`config.mk`:
```
export PLATFORM = asap7
export DESIGN_NAME = instr_fetch_unit
export DESIGN_NICKNAME = d
export VERILOG_FILES = /design/src/rtl/instr_fetch_unit.sv
export SDC_FILE = /design/constraint.sdc
export NUM_CORES = 1
export LEC_CHECK = 0
export BUFFER_PORTS_ARGS = -buffer_cell BUFx2_ASAP7_75t_R
export CORE_MARGIN = 3
export CORE_UTILIZATION = 45
export CORNER = WC
export DETAILED_ROUTE_END_ITERATION = 10
export PLACE_DENSITY = 0.67
export SETUP_SLACK_MARGIN = 30.0
export SLEW_MARGIN = 20
export SYNTH_ARGS = -nofsm -noshare
export SYNTH_HDL_FRONTEND = slang
export SYNTH_SLANG_ARGS = --single-unit
```
`constraint.sdc`:
```
# times in ps, capacitances in fF
create_clock -name clk -period 850 [get_ports clk]
set_clock_uncertainty 20 [all_clocks]
set_input_delay 127.5 -clock clk [delete_from_list [all_inputs] [get_ports clk]]
set_output_delay 127.5 -clock clk [all_outputs]
set_load 3 [all_outputs]
```
`src/rtl/instr_fetch_unit.sv`:
```
`default_nettype none
// ============================================================================
// Module   : instr_fetch_unit
// Purpose  : Instruction fetch unit with a single-outstanding memory request
//            FSM and a small prefetch FIFO feeding decode. A branch flushes the
//            FIFO and redirects the fetch stream. A response that is already
//            in flight when the branch arrives is discarded.
// Options  : FETCH_STALL_CNT_EN enables the saturating decode-starvation
//            counter. When it is undefined, stall_cnt_o is tied to zero.
// Revision : 1.0 - initial release
// ============================================================================
module instr_fetch_unit #(
  parameter logic [31:0] BOOT_ADDR  = 32'h0000_0000,
  parameter int          FIFO_DEPTH = 2
) (
  input  logic        clk,
  input  logic        rst,
  output logic        instr_req_o,
  output logic [31:0] instr_addr_o,
  input  logic        instr_gnt_i,
  input  logic        instr_rvalid_i,
  input  logic [31:0] instr_rdata_i,
  input  logic        branch_i,
  input  logic [31:0] branch_addr_i,
  output logic        fetch_valid_o,
  input  logic        fetch_ready_i,
  output logic [31:0] fetch_instr_o,
  output logic [31:0] fetch_pc_o,
  output logic [15:0] stall_cnt_o
);

  localparam int               PTR_W     = (FIFO_DEPTH > 1) ? $clog2(FIFO_DEPTH) : 1;
  localparam int               CNT_W     = $clog2(FIFO_DEPTH + 1);
  localparam logic [PTR_W-1:0] LAST_PTR  = PTR_W'(FIFO_DEPTH - 1);
  localparam logic [CNT_W-1:0] DEPTH_CNT = CNT_W'(FIFO_DEPTH);

  // IDLE: no request. REQ: request driven, awaiting grant.
  // WAIT: granted, awaiting data. DROP: granted, but the data is stale.
  typedef enum logic [1:0] {
    IDLE = 2'd0,
    REQ  = 2'd1,
    WAIT = 2'd2,
    DROP = 2'd3
  } state_t;

  state_t           state;
  state_t           state_next;
  logic [31:0]      pend_pc;
  logic [31:0]      fifo_instr [FIFO_DEPTH];
  logic [31:0]      fifo_pc    [FIFO_DEPTH];
  logic [PTR_W-1:0] wr_ptr;
  logic [PTR_W-1:0] rd_ptr;
  logic [CNT_W-1:0] count;
  logic [CNT_W-1:0] count_next;
  logic             resp_accept;
  logic             push;
  logic             pop;
  logic             can_req;
  logic [31:0]      push_pc;
  logic [31:0]      branch_target;
  logic             unused_branch_lsbs;

  assign branch_target      = {branch_addr_i[31:2], 2'b00};
  assign unused_branch_lsbs = ^branch_addr_i[1:0];

  // The head comes from FIFO storage registers, so it never passes rdata through combinationally.
  assign fetch_valid_o = (count != '0);
  assign fetch_instr_o = fifo_instr[rd_ptr];
  assign fetch_pc_o    = fifo_pc[rd_ptr];

  // Response acceptance, FIFO push/pop and occupancy bookkeeping; a branch wins over both.
  always_comb begin
    resp_accept = 1'b0;
    push_pc     = pend_pc;
    case (state)
      REQ: begin
        resp_accept = instr_gnt_i & instr_rvalid_i;
        push_pc     = instr_addr_o;
      end
      WAIT:    resp_accept = instr_rvalid_i;
      default: resp_accept = 1'b0;
    endcase
    pop  = fetch_valid_o & fetch_ready_i & ~branch_i;
    push = resp_accept & ~branch_i & ((count != DEPTH_CNT) | pop);
    if (branch_i) begin
      count_next = '0;
    end else begin
      count_next = count + CNT_W'(push) - CNT_W'(pop);
    end
    // The upcoming request is the only one in flight, so the FIFO just needs a free slot.
    can_req = (count_next < DEPTH_CNT);
  end

  // Next-state selection for the request FSM.
  always_comb begin
    state_next = state;
    case (state)
      IDLE: begin
        if (can_req) state_next = REQ;
      end
      REQ: begin
        if (instr_gnt_i) begin
          if (instr_rvalid_i)  state_next = can_req ? REQ : IDLE;
          else if (branch_i)   state_next = DROP;
          else                 state_next = WAIT;
        end
      end
      WAIT: begin
        if (instr_rvalid_i)    state_next = can_req ? REQ : IDLE;
        else if (branch_i)     state_next = DROP;
      end
      DROP: begin
        if (instr_rvalid_i)    state_next = can_req ? REQ : IDLE;
      end
      default: state_next = IDLE;
    endcase
  end

  // FSM state, registered request and fetch address; the address advances on grant.
  always_ff @(posedge clk) begin
    if (rst) begin
      state        <= IDLE;
      instr_req_o  <= 1'b0;
      instr_addr_o <= BOOT_ADDR;
      pend_pc      <= 32'h0;
    end else begin
      state       <= state_next;
      instr_req_o <= (state_next == REQ);
      if (branch_i) begin
        instr_addr_o <= branch_target;
      end else if ((state == REQ) && instr_gnt_i) begin
        instr_addr_o <= instr_addr_o + 32'd4;
      end
      if ((state == REQ) && instr_gnt_i) begin
        pend_pc <= instr_addr_o;
      end
    end
  end

  // Prefetch FIFO storage and pointers; a branch empties it in one cycle.
  always_ff @(posedge clk) begin
    if (rst) begin
      wr_ptr <= '0;
      rd_ptr <= '0;
      count  <= '0;
      for (int i = 0; i < FIFO_DEPTH; i++) begin
        fifo_instr[i] <= 32'h0;
        fifo_pc[i]    <= 32'h0;
      end
    end else begin
      count <= count_next;
      if (branch_i) begin
        wr_ptr <= '0;
        rd_ptr <= '0;
      end else begin
        if (push) begin
          fifo_instr[wr_ptr] <= instr_rdata_i;
          fifo_pc[wr_ptr]    <= push_pc;
          wr_ptr             <= (wr_ptr == LAST_PTR) ? '0 : wr_ptr + PTR_W'(1);
        end
        if (pop) begin
          rd_ptr <= (rd_ptr == LAST_PTR) ? '0 : rd_ptr + PTR_W'(1);
        end
      end
    end
  end

`ifdef FETCH_STALL_CNT_EN
  logic [15:0] stall_cnt;

  // Count cycles where decode is ready but has nothing to take; saturates at all-ones.
  always_ff @(posedge clk) begin
    if (rst) begin
      stall_cnt <= 16'h0;
    end else if (fetch_ready_i && !fetch_valid_o && (stall_cnt != 16'hFFFF)) begin
      stall_cnt <= stall_cnt + 16'd1;
    end
  end

  assign stall_cnt_o = stall_cnt;
`else
  assign stall_cnt_o = 16'h0;
`endif

endmodule
`default_nettype wire

```
# Word level (Yosys, flattened, before mapping)
# Memories as Yosys holds them, arrays and structs flattened. A register that Yosys moved wholly into a read port is not among the register bits.
# Cells that the tools add are included.
[totals]
reg_bits = 71
ram_bits = 128
inputBits = 70
output_inout_bits = 114
word_cells = 67
n_memories = 2
[memory_table]
columns = ["name", "depth", "word_bits", "read_ports", "rd_ports_with_merged_regs", "write_ports", "line_no", "text"]
rows = [
  ["fifo_instr", 2, 32, 1, 1, 2, "49", "logic [31:0] fifo_instr [FIFO_DEPTH];"],
  ["fifo_pc", 2, 32, 1, 1, 2, "50", "logic [31:0] fifo_pc [FIFO_DEPTH];"],
]
[classes]
add_sub_neg = 5
order_cmp = 1
n_eq_ne = 5
mux = 32
n_bitwise = 7
n_reduce_logical = 7
[ops]
columns = ["cell", "n"]
rows = [
  ["$mux 32", 5],
  ["$reduce_or 32->1", 2],
  ["$add 32x3->32 const B", 1],
  ["$mux 1", 18],
  ["$mux 2", 7],
  ["$pmux 2 s4", 1],
  ["$and 1x1->1", 5],
  ["$eq 2x1->1 const B", 2],
  ["$eq 2x2->1 const B", 2],
  ["$reduce_bool 2->1", 2],
  ["$add 1x1->1 const B", 2],
  ["$add 2x1->2", 1],
  ["$logic_not 2->1", 1],
  ["$lt 2x2->1 const B", 1],
  ["$ne 2x2->1 const B", 1],
  ["$pmux 1 s2", 1],
  ["$reduce_or 2->1", 1],
  ["$sub 2x1->2", 1],
  ["$logic_and 1x1->1", 1],
  ["$not 1->1", 1],
  ["$or 1x1->1", 1],
]

# Logic depth before layout (Yosys ltp)
# Gate-level depths: netlist of the first run.
[depth]
depth_word = 14
ltp_mapped = 9

# Worst setup path after synthesis of the first run
# No wires, ideal clock.
[synth_path]
kind = "flip-flop to flip-flop"
start = "register instr_addr_o[8]"
end = "register instr_addr_o[28]"
setup_ps = 7.9
arrival_ps = 492.8
path_slack_ps = 329.3
stages_incl_launch_ff = 9
synth_period_minus_slack_ps = 520.7
cell_sequence = "DFFHQNx1 OR4x1 OR4x1 OR3x1 BUFx6f OR3x1 XNOR2x1 OA211x2 BUFx6f"
[synth_between]
elab_chain_cells = 3
[synth_rtl]
columns = ["item", "line_no", "text"]
rows = [
  ["start, declared", "19", "output logic [31:0] instr_addr_o,"],
  ["start signal, assigned", "130", "instr_addr_o <= branch_target;"],
  ["start signal, assigned", "132", "instr_addr_o <= instr_addr_o + 32'd4;"],
  ["$add 32x3->32", "132", ""],
  ["$mux 32", "131", "end else if ((state == REQ) && instr_gnt_i) begin"],
  ["$mux 32", "129", "if (branch_i) begin"],
]
# Every way passes these cells. The select of a mux whose other input is x is not followed.
# A chain may end at the register's enable or synchronous reset.

==> results of run 1 <==
power groups by stage:
stage | Sequential (mW) | Combinational, mW | Clock, mW
floorplan | 0.234 | 0.0561 | 0
global placement | 0.235 | 0.0655 | 0
detailed placement | 0.235 | 0.0664 | 0
CTS | 0.228 | 0.0667 | 0.206
global route | 0.228 | 0.0704 | 0.212
finish | 0.228 | 0.0665 | 0.203
Yosys cell counts (27+ instances only):
cell type / count / area (µm²)
OA21x2: 72 / 7.348
OA211x2: 33 / 3.849
AND3x1: 71 / 6.211
NAND2x1: 104 / 9.098
AO22x1: 38 / 4.986
OAI22x1: 30 / 4.374
INVx1: 134 / 5.861
OR3x1: 52 / 4.549
DFFHQNx1: 192 / 55.99
AND2x2: 27 / 2.362
OAI21x1: 34 / 3.966
AO21x1: 74 / 6.474
BUFx2: 130 / 9.477
area by class of cell:
cell class                      instances  area [µm²]  area share, %
Clock inverter                          5      0.5249         0.3497
Sequential cell                       192       56.03          37.33
Clock buffer                           27       6.182          4.119
Tie cell                               20      0.8748         0.5829
Timing Repair Buffer                  182       13.89          9.258
Tap cell                              126       3.674          2.448
Inverter                              137       6.080          4.051
Multi-Input combinational cell        612       62.83          41.86
sequential cells by signal, indices dropped and copies added, names as in the netlist, named ones only:
name          flops
count             2
fifo_instr       64
fifo_pc          60
instr_addr_o     30
instr_req_o       1
pend_pc          30
rd_ptr            1
state             2
wr_ptr            1
kinds of logic (layout without fill, tap and decap cells):
group,Yosys count,count (layout),synth area share (%)
flops,192,192,41.40
simple gates,289,289,18.96
xor+xnor,22,22,2.642
other cells,1,20,0.03235
buf+inv,275,351,12.12
compound gates,301,301,24.84
metal layers:
layer  routed length (µm)  GRT usage (%)  vias up
M7                      0              0        -
M6                      0              0        0
M5                    133          1.959        0
M4                    415          4.183      109
M3                   1370          12.54      485
M2                   1279          15.35     4918
M1                      -              -     3715
cell usage in the layout (no fill, tap or decap), types with 2 or more instances in the layout:
cell      count
BUFx3         2
DFFHQNx1    190
NOR2x1        9
OR4x1        17
OR3x1        52
NAND2x1     104
OAI22x1      30
OAI21x1      34
TIELOx1      20
INVx1       132
OR2x2         5
BUFx6f        3
OA211x2      33
OA21x2       72
BUFx24        5
XNOR2x2      19
AOI21x1       5
INVx6         3
AO21x1       73
AND2x2       27
OR5x1         4
AND3x1       71
INVx2         4
INVx3         2
AO22x1       38
XNOR2x1       3
AO221x1       6
BUFx10       19
BUFx2       176
AO32x1        8
worst register-to-register path, stage delays in order, from the launching register on:
cell	delay, ps
DFFHQNx1	113
OR3x1	72
BUFx3	91
OR3x1	122
OR3x1	65
XNOR2x1	34
OA211x2	48
final timing paths:
path	startpoint	endpoint	slack, ps	cells after the start
max	flop	fetch_instr_o[3]	142	4
min	branch_addr_i[5]	instr_addr_o[5]$_SDFFE_PP0P_	9	2
min reg2reg	fifo_pc[0][17]$_SDFFCE_PN0P_	fifo_pc[0][17]$_SDFFCE_PN0P_	61	1
max reg2reg	state[0]$_SDFF_PP0_	instr_addr_o[25]$_SDFFE_PP0P_	276	6
==> results.md, run 1 <==
* Status: complete, no violations
* Unique masters post-synth at 27
* Final Critical Period at 707.8 ps
* Seq pwr share at 45.8%
* Static leakage at 2014 nW
* Dpl cells at 1265
* Post-Syn Area at 135.2 µm²
* Htree depth at 4
* Total track usage at 6.932%
* Fin. max-slew vios at 0
* Drt pass-1 iters at 4
* Main synth FF type: DFFHQNx1
* Post-CTS Setup Bufs at 0
* Yosys warnings at 1
* Initial Util at 46.01%
* Pwr dens at 3313 mW/mm²
* Critical path type: flop to output port
* Die X at 23.34 µm
* TritonCTS buffer count at 17
* Final Hold Fails at 0
* Layout cell share with drive strength beyond 1 at 32.17%
* Synth Register Bits at 192
* VDD IR max at 1.479 mV
* Crit Path Max Fanout at 44
* FP Rows at 63
* Switching power at 120.2 µW
* Hold buffers post-CTS at 0
* Overall power at 497.2 µW
* CTS max path bufs at 2
* Post-route cell area at 150.1 µm²
* Clk pin slew, worst setup/hold paths at 28 ps
* ANT cells at 0
* Ys async rst share at 0%
* Worst path top cell family by delay: flip-flops
* WP data required at 703 ps
* CP peak stage delay at 182 ps
* CP Launch Type: flop
* Setup Slack @ Placement at 235.7 ps
* Period utilization at 83.27%
* Hold WS at 9.126 ps
* Clk root buf: BUFx4
* Setup Viol. Count Final at 0
* Net Sw Frac at 24.18%
* CP Capture Type: output port
* Seq/Total Area, Yosys at 41.40%
* Worst Tran Pin Value at 208.2 ps
* Post-Route Setup TNS at 0 ps
* DP Area at 143.0 µm²
* Core area at 293.9 µm²
* Worst-case headroom to the max-slew limit at 34.93%
* Post_cts resized at 0
* DR WL/cell at 2.458 µm
* Critical Path, Cell by Cell: BUFx3 -> NAND2x1 -> OA21x2 -> BUFx2
* Max cap viols at 0
* Area Growth Syn to Fin at 10.99%
* First-pass GRT wire length at 4.744 mm
* Hold WC Path Type: primary input to flop
* Syn avg cell area at 0.1252 µm²
* FMAX at 1413 MHz
* Internal power at 374.9 µW
* Fin nets at 1232
* Largest net degree at the start of global routing at 63
* Max stage delay cell, worst path: DFFHQNx3
* Die Y at 23.34 µm
* CTS sink cnt at 192
* DRT antenna net count at 0
* Die ar. at 544.5 µm²
* Initial DRC count at 206
* # DRC at 0
* # IOs at 184
* CTS tree: built
* Routability cong. at 0.5477
* Fin util at 51.06%
* Vias in the first global route at 8302
* Combinational power share at 13.4%
* GRT overflow at 0
* RSZ-0062 raised after global routing: no
* Port Buffer Count at 161
* Clock latency on the worst-skew pair at 130 ps
* Arrival time worst endpoint at 560 ps
* Vias per inst at 7.092
* Clk network pwr share at 40.8%
* Final non-filler cell total at 1301
* Synth Instances at 1080
* Fillers at 1587
* Total Wirelength at 3.198 mm
* Worst setup margin at 142.2 ps
* Post-DP HPWL at 2.286 mm
* Vias after detailed routing at 9227
* WP buf/inv at 2
Power figures use the tool's default switching activity.
==> run 2, diff against run 1 <==
==> constraint.sdc (replaced) <==
# times in ps, capacitances in fF
create_clock -name clk -period 680 [get_ports clk]
set_clock_uncertainty 20 [all_clocks]
set_input_delay 102 -clock clk [delete_from_list [all_inputs] [get_ports clk]]
set_output_delay 102 -clock clk [all_outputs]
set_load 3 [all_outputs]
==> results.md, run 2 (synthesis results as in run 1) <==
* Status: complete, no violations
* Total track usage at 6.912%
* CTS tree: built
* Seq pwr share at 45.3%
* Drt pass-1 iters at 4
* ANT cells at 0
* Clk network pwr share at 41.0%
* Worst Tran Pin Value at 214.8 ps
* Crit Path Max Fanout at 24
* Final Hold Fails at 0
* DRT antenna net count at 0
* GRT overflow at 0
* CP Capture Type: output port
* Critical Path, Cell by Cell: BUFx3 -> BUFx12f -> BUFx16f -> NAND2x1 -> OA21x2 -> BUFx2
* RSZ-0062 raised after global routing: no
* Htree depth at 4
* Fillers at 1582
* Biggest register: fifo_instr
* Net Sw Frac at 25.42%
* Internal power at 466.8 µW
* Pwr dens at 4052 mW/mm²
* TritonCTS buffer count at 17
* First-pass GRT wire length at 4.777 mm
* Hold buffers post-CTS at 49
* Combinational power share at 13.7%
* Fin. max-slew vios at 0
* Fin nets at 1284
* Post-CTS Setup Bufs at 0
* CTS sink cnt at 192
* FP Rows at 63
* WP data required at 558 ps
* Die X at 23.34 µm
* DR WL/cell at 2.354 µm
* Initial Util at 46.01%
* RR Startpoint: state[1]$_SDFF_PP0_
* Post-DP HPWL at 2.284 mm
* CP peak stage delay at 110 ps
* Core area at 293.9 µm²
* Post-Route Setup TNS at 0 ps
* Worst-case headroom to the max-slew limit at 32.88%
* Largest net degree at the start of global routing at 69
* R2R depth at 8
* Max FFs per register at 64
* Final Critical Period at 603.4 ps
* # IOs at 184
* Most common cell after layout, fill and taps aside: BUFx2
* Hold WC Path Type: primary input to flop
* Fin util at 52.78%
* Post_cts resized at 0
* Area Growth Syn to Fin at 14.73%
* Overall power at 628.7 µW
* # DRC at 0
* Vias in the first global route at 8539
* Vias per inst at 6.962
* Initial DRC count at 186
* Period utilization at 88.73%
* Routability cong. at 0.5438
* Total Wirelength at 3.185 mm
* Most frequent cells in the layout: BUFx2 (222), DFFHQNx1 (190), INVx1 (132)
* Die ar. at 544.5 µm²
* Biggest registers after layout: fifo_instr: 64 flops, fifo_pc: 60 flops
* FMAX at 1657 MHz
* CP endpoint: fetch_instr_o[8]
* Clock latency on the worst-skew pair at 130 ps
* VDD IR max at 1.719 mV
* Clk pin slew, worst setup/hold paths at 29 ps
* R2r setup slk at 98 ps
* Arrival time worst endpoint at 481 ps
* Worst setup margin at 76.62 ps
* CTS max path bufs at 2
* Die Y at 23.34 µm
* Layout cell share with drive strength beyond 1 at 35.04%
* CP Launch Type: flop
* Worst r2r dst: instr_addr_o[16]$_SDFFE_PP0P_
* Max cap viols at 0
* Setup Slack @ Placement at 116.6 ps
* Clk root buf: BUFx4
* Max stage delay cell, worst path: DFFHQNx3
* Switching power at 159.8 µW
* Critical path type: flop to output port
* Vias after detailed routing at 9420
* Static leakage at 2076 nW
* Port Buffer Count at 161
* Setup Viol. Count Final at 0
-- run 2: changes by cell type in the layout (fill, tap and decap cells not counted), moves of 2 or more --
cell and change:
BUFx10 -2, BUFx2 +46, INVx6 -2, CKINVDCx5p33 +3, BUFx3 +3
-- run 2: layout make-up --
class	instances	area, µm²	area share [%]
inverter	137	6.080	3.919
clock buffer	23	5.759	3.712
sequential	192	56.03	36.11
clock inverter	9	2.056	1.325
multi-input combinational	612	62.83	40.49
tie	20	0.8748	0.5639
tap	126	3.674	2.368
timing repair buffer	234	17.85	11.50
-- run 2: power groups by stage --
stage | clock (mW) | combinational (mW) | sequential (mW)
after floorplan | 0 | 0.0698 | 0.292
after global placement | 0 | 0.0816 | 0.294
after detailed placement | 0 | 0.0820 | 0.294
after CTS | 0.261 | 0.0863 | 0.285
after global routing | 0.269 | 0.0909 | 0.285
final | 0.258 | 0.0861 | 0.285
-- run 2: worst min-delay path by stage --
| stage | startpoint | to | slack [ps] | depth (start not counted) |
|---|---|---|---|---|
| finish | branch_addr_i[27] | instr_addr_o[27]$_SDFFE_PP0P_ | 8 | 3 |
| CTS | rst | instr_addr_o[16]$_SDFFE_PP0P_ | 2 | 2 |
| global placement | fifo_pc[0][31]$_SDFFCE_PN0P_ | fifo_pc[0][31]$_SDFFCE_PN0P_ | 61 | 1 |
| detailed placement | fifo_pc[0][24]$_SDFFCE_PN0P_ | fifo_pc[0][24]$_SDFFCE_PN0P_ | 61 | 1 |
| floorplan | fifo_pc[0][31]$_SDFFCE_PN0P_ | fifo_pc[0][31]$_SDFFCE_PN0P_ | 59 | 1 |
| global route | branch_addr_i[15] | instr_addr_o[15]$_SDFFE_PP0P_ | 0.9 | 3 |
-- run 2: metal layers --
| layer | vias up | track usage [%] | routed length [µm] |
|---|---|---|---|
| M7 | - | 0 | 0 |
| M6 | 0 | 0 | 0 |
| M5 | 0 | 1.716 | 118 |
| M4 | 103 | 3.932 | 402 |
| M3 | 474 | 12.60 | 1375 |
| M2 | 5025 | 15.62 | 1288 |
| M1 | 3818 | - | - |
-- run 2: metrics by stage --
stage	hold slack (ps)	std cells	instance area, µm²
CTS	1.703	1349	154.8
global placement	60.87	1266	142.8
global route	0.8539	1353	155.1
detailed placement	61.15	1268	143.4
floorplan	58.56	1099	136.1
finish	8.307	1353	155.1
-- run 2: critical path, delay by kind of cell (launching register included) --
family	cells	cell delay, ps
DFF	1	110
AOI/OAI and AO/OA	1	35
buffers and inverters	4	177
and+or+nand+nor	1	21
==> run 3, diff against run 2 <==
--- a/config.mk
+++ b/config.mk
@@ -6,6 +6,7 @@
 export NUM_CORES = 1
 export LEC_CHECK = 0
 export BUFFER_PORTS_ARGS = -buffer_cell BUFx2_ASAP7_75t_R
+export CAP_MARGIN = 30
 export CORE_MARGIN = 3
 export CORE_UTILIZATION = 45
 export CORNER = WC
==> constraint.sdc (replaced) <==
# times in ps, capacitances in fF
create_clock -name clk -period 680 [get_ports clk]
set_clock_uncertainty 20 [all_clocks]
set_input_delay 34 -clock clk [delete_from_list [all_inputs] [get_ports clk]]
set_output_delay 34 -clock clk [all_outputs]
set_load 3 [all_outputs]
==> results.md, run 3 (synthesis results as in run 1) <==
* Status: complete, no violations
* Post-DP HPWL at 2.285 mm
* # DRC at 0
* GRT overflow at 0
* TritonCTS buffer count at 17
* Setup Viol. Count Final at 0
* Crit Path Max Fanout at 51
* Die ar. at 544.5 µm²
* CTS max path bufs at 2
* Fin nets at 1494
* Seq pwr share at 47.9%
* Drt pass-1 iters at 4
* Period utilization at 87.39%
* Layout cell share with drive strength beyond 1 at 44.54%
* Clk root buf: BUFx4
* Pwr dens at 3547 mW/mm²
* Clk network pwr share at 35.1%
* Vias after detailed routing at 10579
* VDD IR max at 2.020 mV
* Total track usage at 7.410%
* Vias per inst at 6.768
* Arrival time worst endpoint at 694 ps
* Worst-case headroom to the max-slew limit at 33.13%
* CP Capture Type: flop
* Max stage delay cell, worst path: DFFHQNx2
* Most common cell after layout, fill and taps aside: BUFx2
* Final Critical Period at 594.2 ps
* Htree depth at 4
* Most frequent CP cell: OR3x1
* Core area at 293.9 µm²
* ANT cells at 0
* Total Wirelength at 3.448 mm
* First-pass GRT wire length at 5.147 mm
* CP peak stage delay at 119 ps
* DR WL/cell at 2.206 µm
* Port Buffer Count at 161
* CTS tree: built
* Net Sw Frac at 26.24%
* Max FFs per register at 64
* CP Launch Type: flop
* Static leakage at 2274 nW
* Fin. max-slew vios at 0
* Fillers at 1544
* Switching power at 155.9 µW
* Hold WC Path Type: primary input to flop
* Internal power at 435.9 µW
* Max cap viols at 0
* FP Rows at 63
* Clk pin slew, worst setup/hold paths at 28 ps
* Routability cong. at 0.5467
* Worst Tran Pin Value at 214.0 ps
* Post-Route Setup TNS at 0 ps
* Initial DRC count at 225
* Post-route cell area at 167.5 µm²
* CTS sink cnt at 192
* Combinational power share at 17.0%
* Biggest registers after layout: fifo_instr: 64 flops, fifo_pc: 60 flops
* Die X at 23.34 µm
* Largest net degree at the start of global routing at 63
* Clock latency on the worst-skew pair at 127 ps
* Die Y at 23.34 µm
* Biggest register: fifo_instr
* Final Hold Fails at 0
* Most frequent cells in the layout: BUFx2 (435), DFFHQNx1 (190), INVx1 (132)
* WP data required at 780 ps
* Critical path type: flop to flop
* Critical Path, Cell by Cell: INVx2 -> OR3x1 -> BUFx6f -> OR3x1 -> OR3x1 -> XNOR2x1 -> OA211x2 -> BUFx2
* FMAX at 1683 MHz
* DRT antenna net count at 0
* Area Growth Syn to Fin at 23.86%
* Vias in the first global route at 9392
* RSZ-0062 raised after global routing: no
* Initial Util at 46.01%
* DP Area at 142.7 µm²
* # IOs at 184
run 3: routing by layer:
metal,global-route usage (%),wire length [µm]
M3,14.14,1571
M7,0,0
M5,1.665,115
M6,0,0
M2,16.64,1353
M4,3.646,407
run 3: path summary, 6_finish.rpt:
| kind | start | to | slack (ps) | cells after the start |
|---|---|---|---|---|
| max reg2reg | state[1]$_SDFF_PP0_ | instr_addr_o[25]$_SDFFE_PP0P_ | 86 | 8 |
| min reg2reg | fifo_pc[0][5]$_SDFFCE_PN0P_ | fifo_pc[0][5]$_SDFFCE_PN0P_ | 61 | 1 |
| min | instr_rdata_i[16] | fifo_instr[0][16]$_SDFFCE_PN0P_ | 5 | 5 |
| max | state[1]$_SDFF_PP0_ | instr_addr_o[25]$_SDFFE_PP0P_ | 86 | 8 |
run 3: what timing repair did:
item / 4_1_cts / 5_1_grt
setup endpoints to repair: 0 / 0
resized for setup: 0 / 0
setup buffers: 0 / 0
endpoints found under the hold margin: 112 / 6
hold buffers: 260 / 6
run 3: stage by stage:
step | std cells | hold slack, ps | util, % | worst slack, ps | power (mW)
global placement | 1263 | 51.25 | 48.53 | 133.6 | 0.3755
CTS | 1555 | -4.685 | 56.77 | 89.51 | 0.5951
detailed placement | 1263 | 51.24 | 48.53 | 128.8 | 0.3758
finish | 1563 | 4.861 | 56.98 | 85.77 | 0.5940
global route | 1563 | 0.4168 | 56.98 | 67.19 | 0.6098
floorplan | 1099 | 24.43 | - | 159.3 | 0.3623
run 3: power by group through the flow:
stage | Clock [mW] | Combinational (mW) | Sequential, mW
after detailed placement | 0 | 0.0819 | 0.294
after global placement | 0 | 0.0816 | 0.294
after global routing | 0.218 | 0.106 | 0.285
after floorplan | 0 | 0.0698 | 0.292
after CTS | 0.210 | 0.0999 | 0.285
final | 0.208 | 0.101 | 0.285
run 3: layout make-up:
type / instances / area [µm²] / share of cell area [%]
multi-input cells: 612 / 62.83 / 37.51
flip-flops and latches: 192 / 56.03 / 33.45
repair buffers: 444 / 32.76 / 19.56
inverters: 137 / 6.080 / 3.630
clock buffers: 23 / 4.389 / 2.620
well taps: 126 / 3.674 / 2.194
tie cells: 20 / 0.8748 / 0.5223
clock inverters: 9 / 0.8602 / 0.5136
run 3: critical path: cells and delay by family, from the launching register on:
kind / cells / cell delay (ps)
buf+inv: 3 / 128
flops: 1 / 119
simple gates: 3 / 225
xor+xnor: 1 / 33
compound gates: 1 / 48
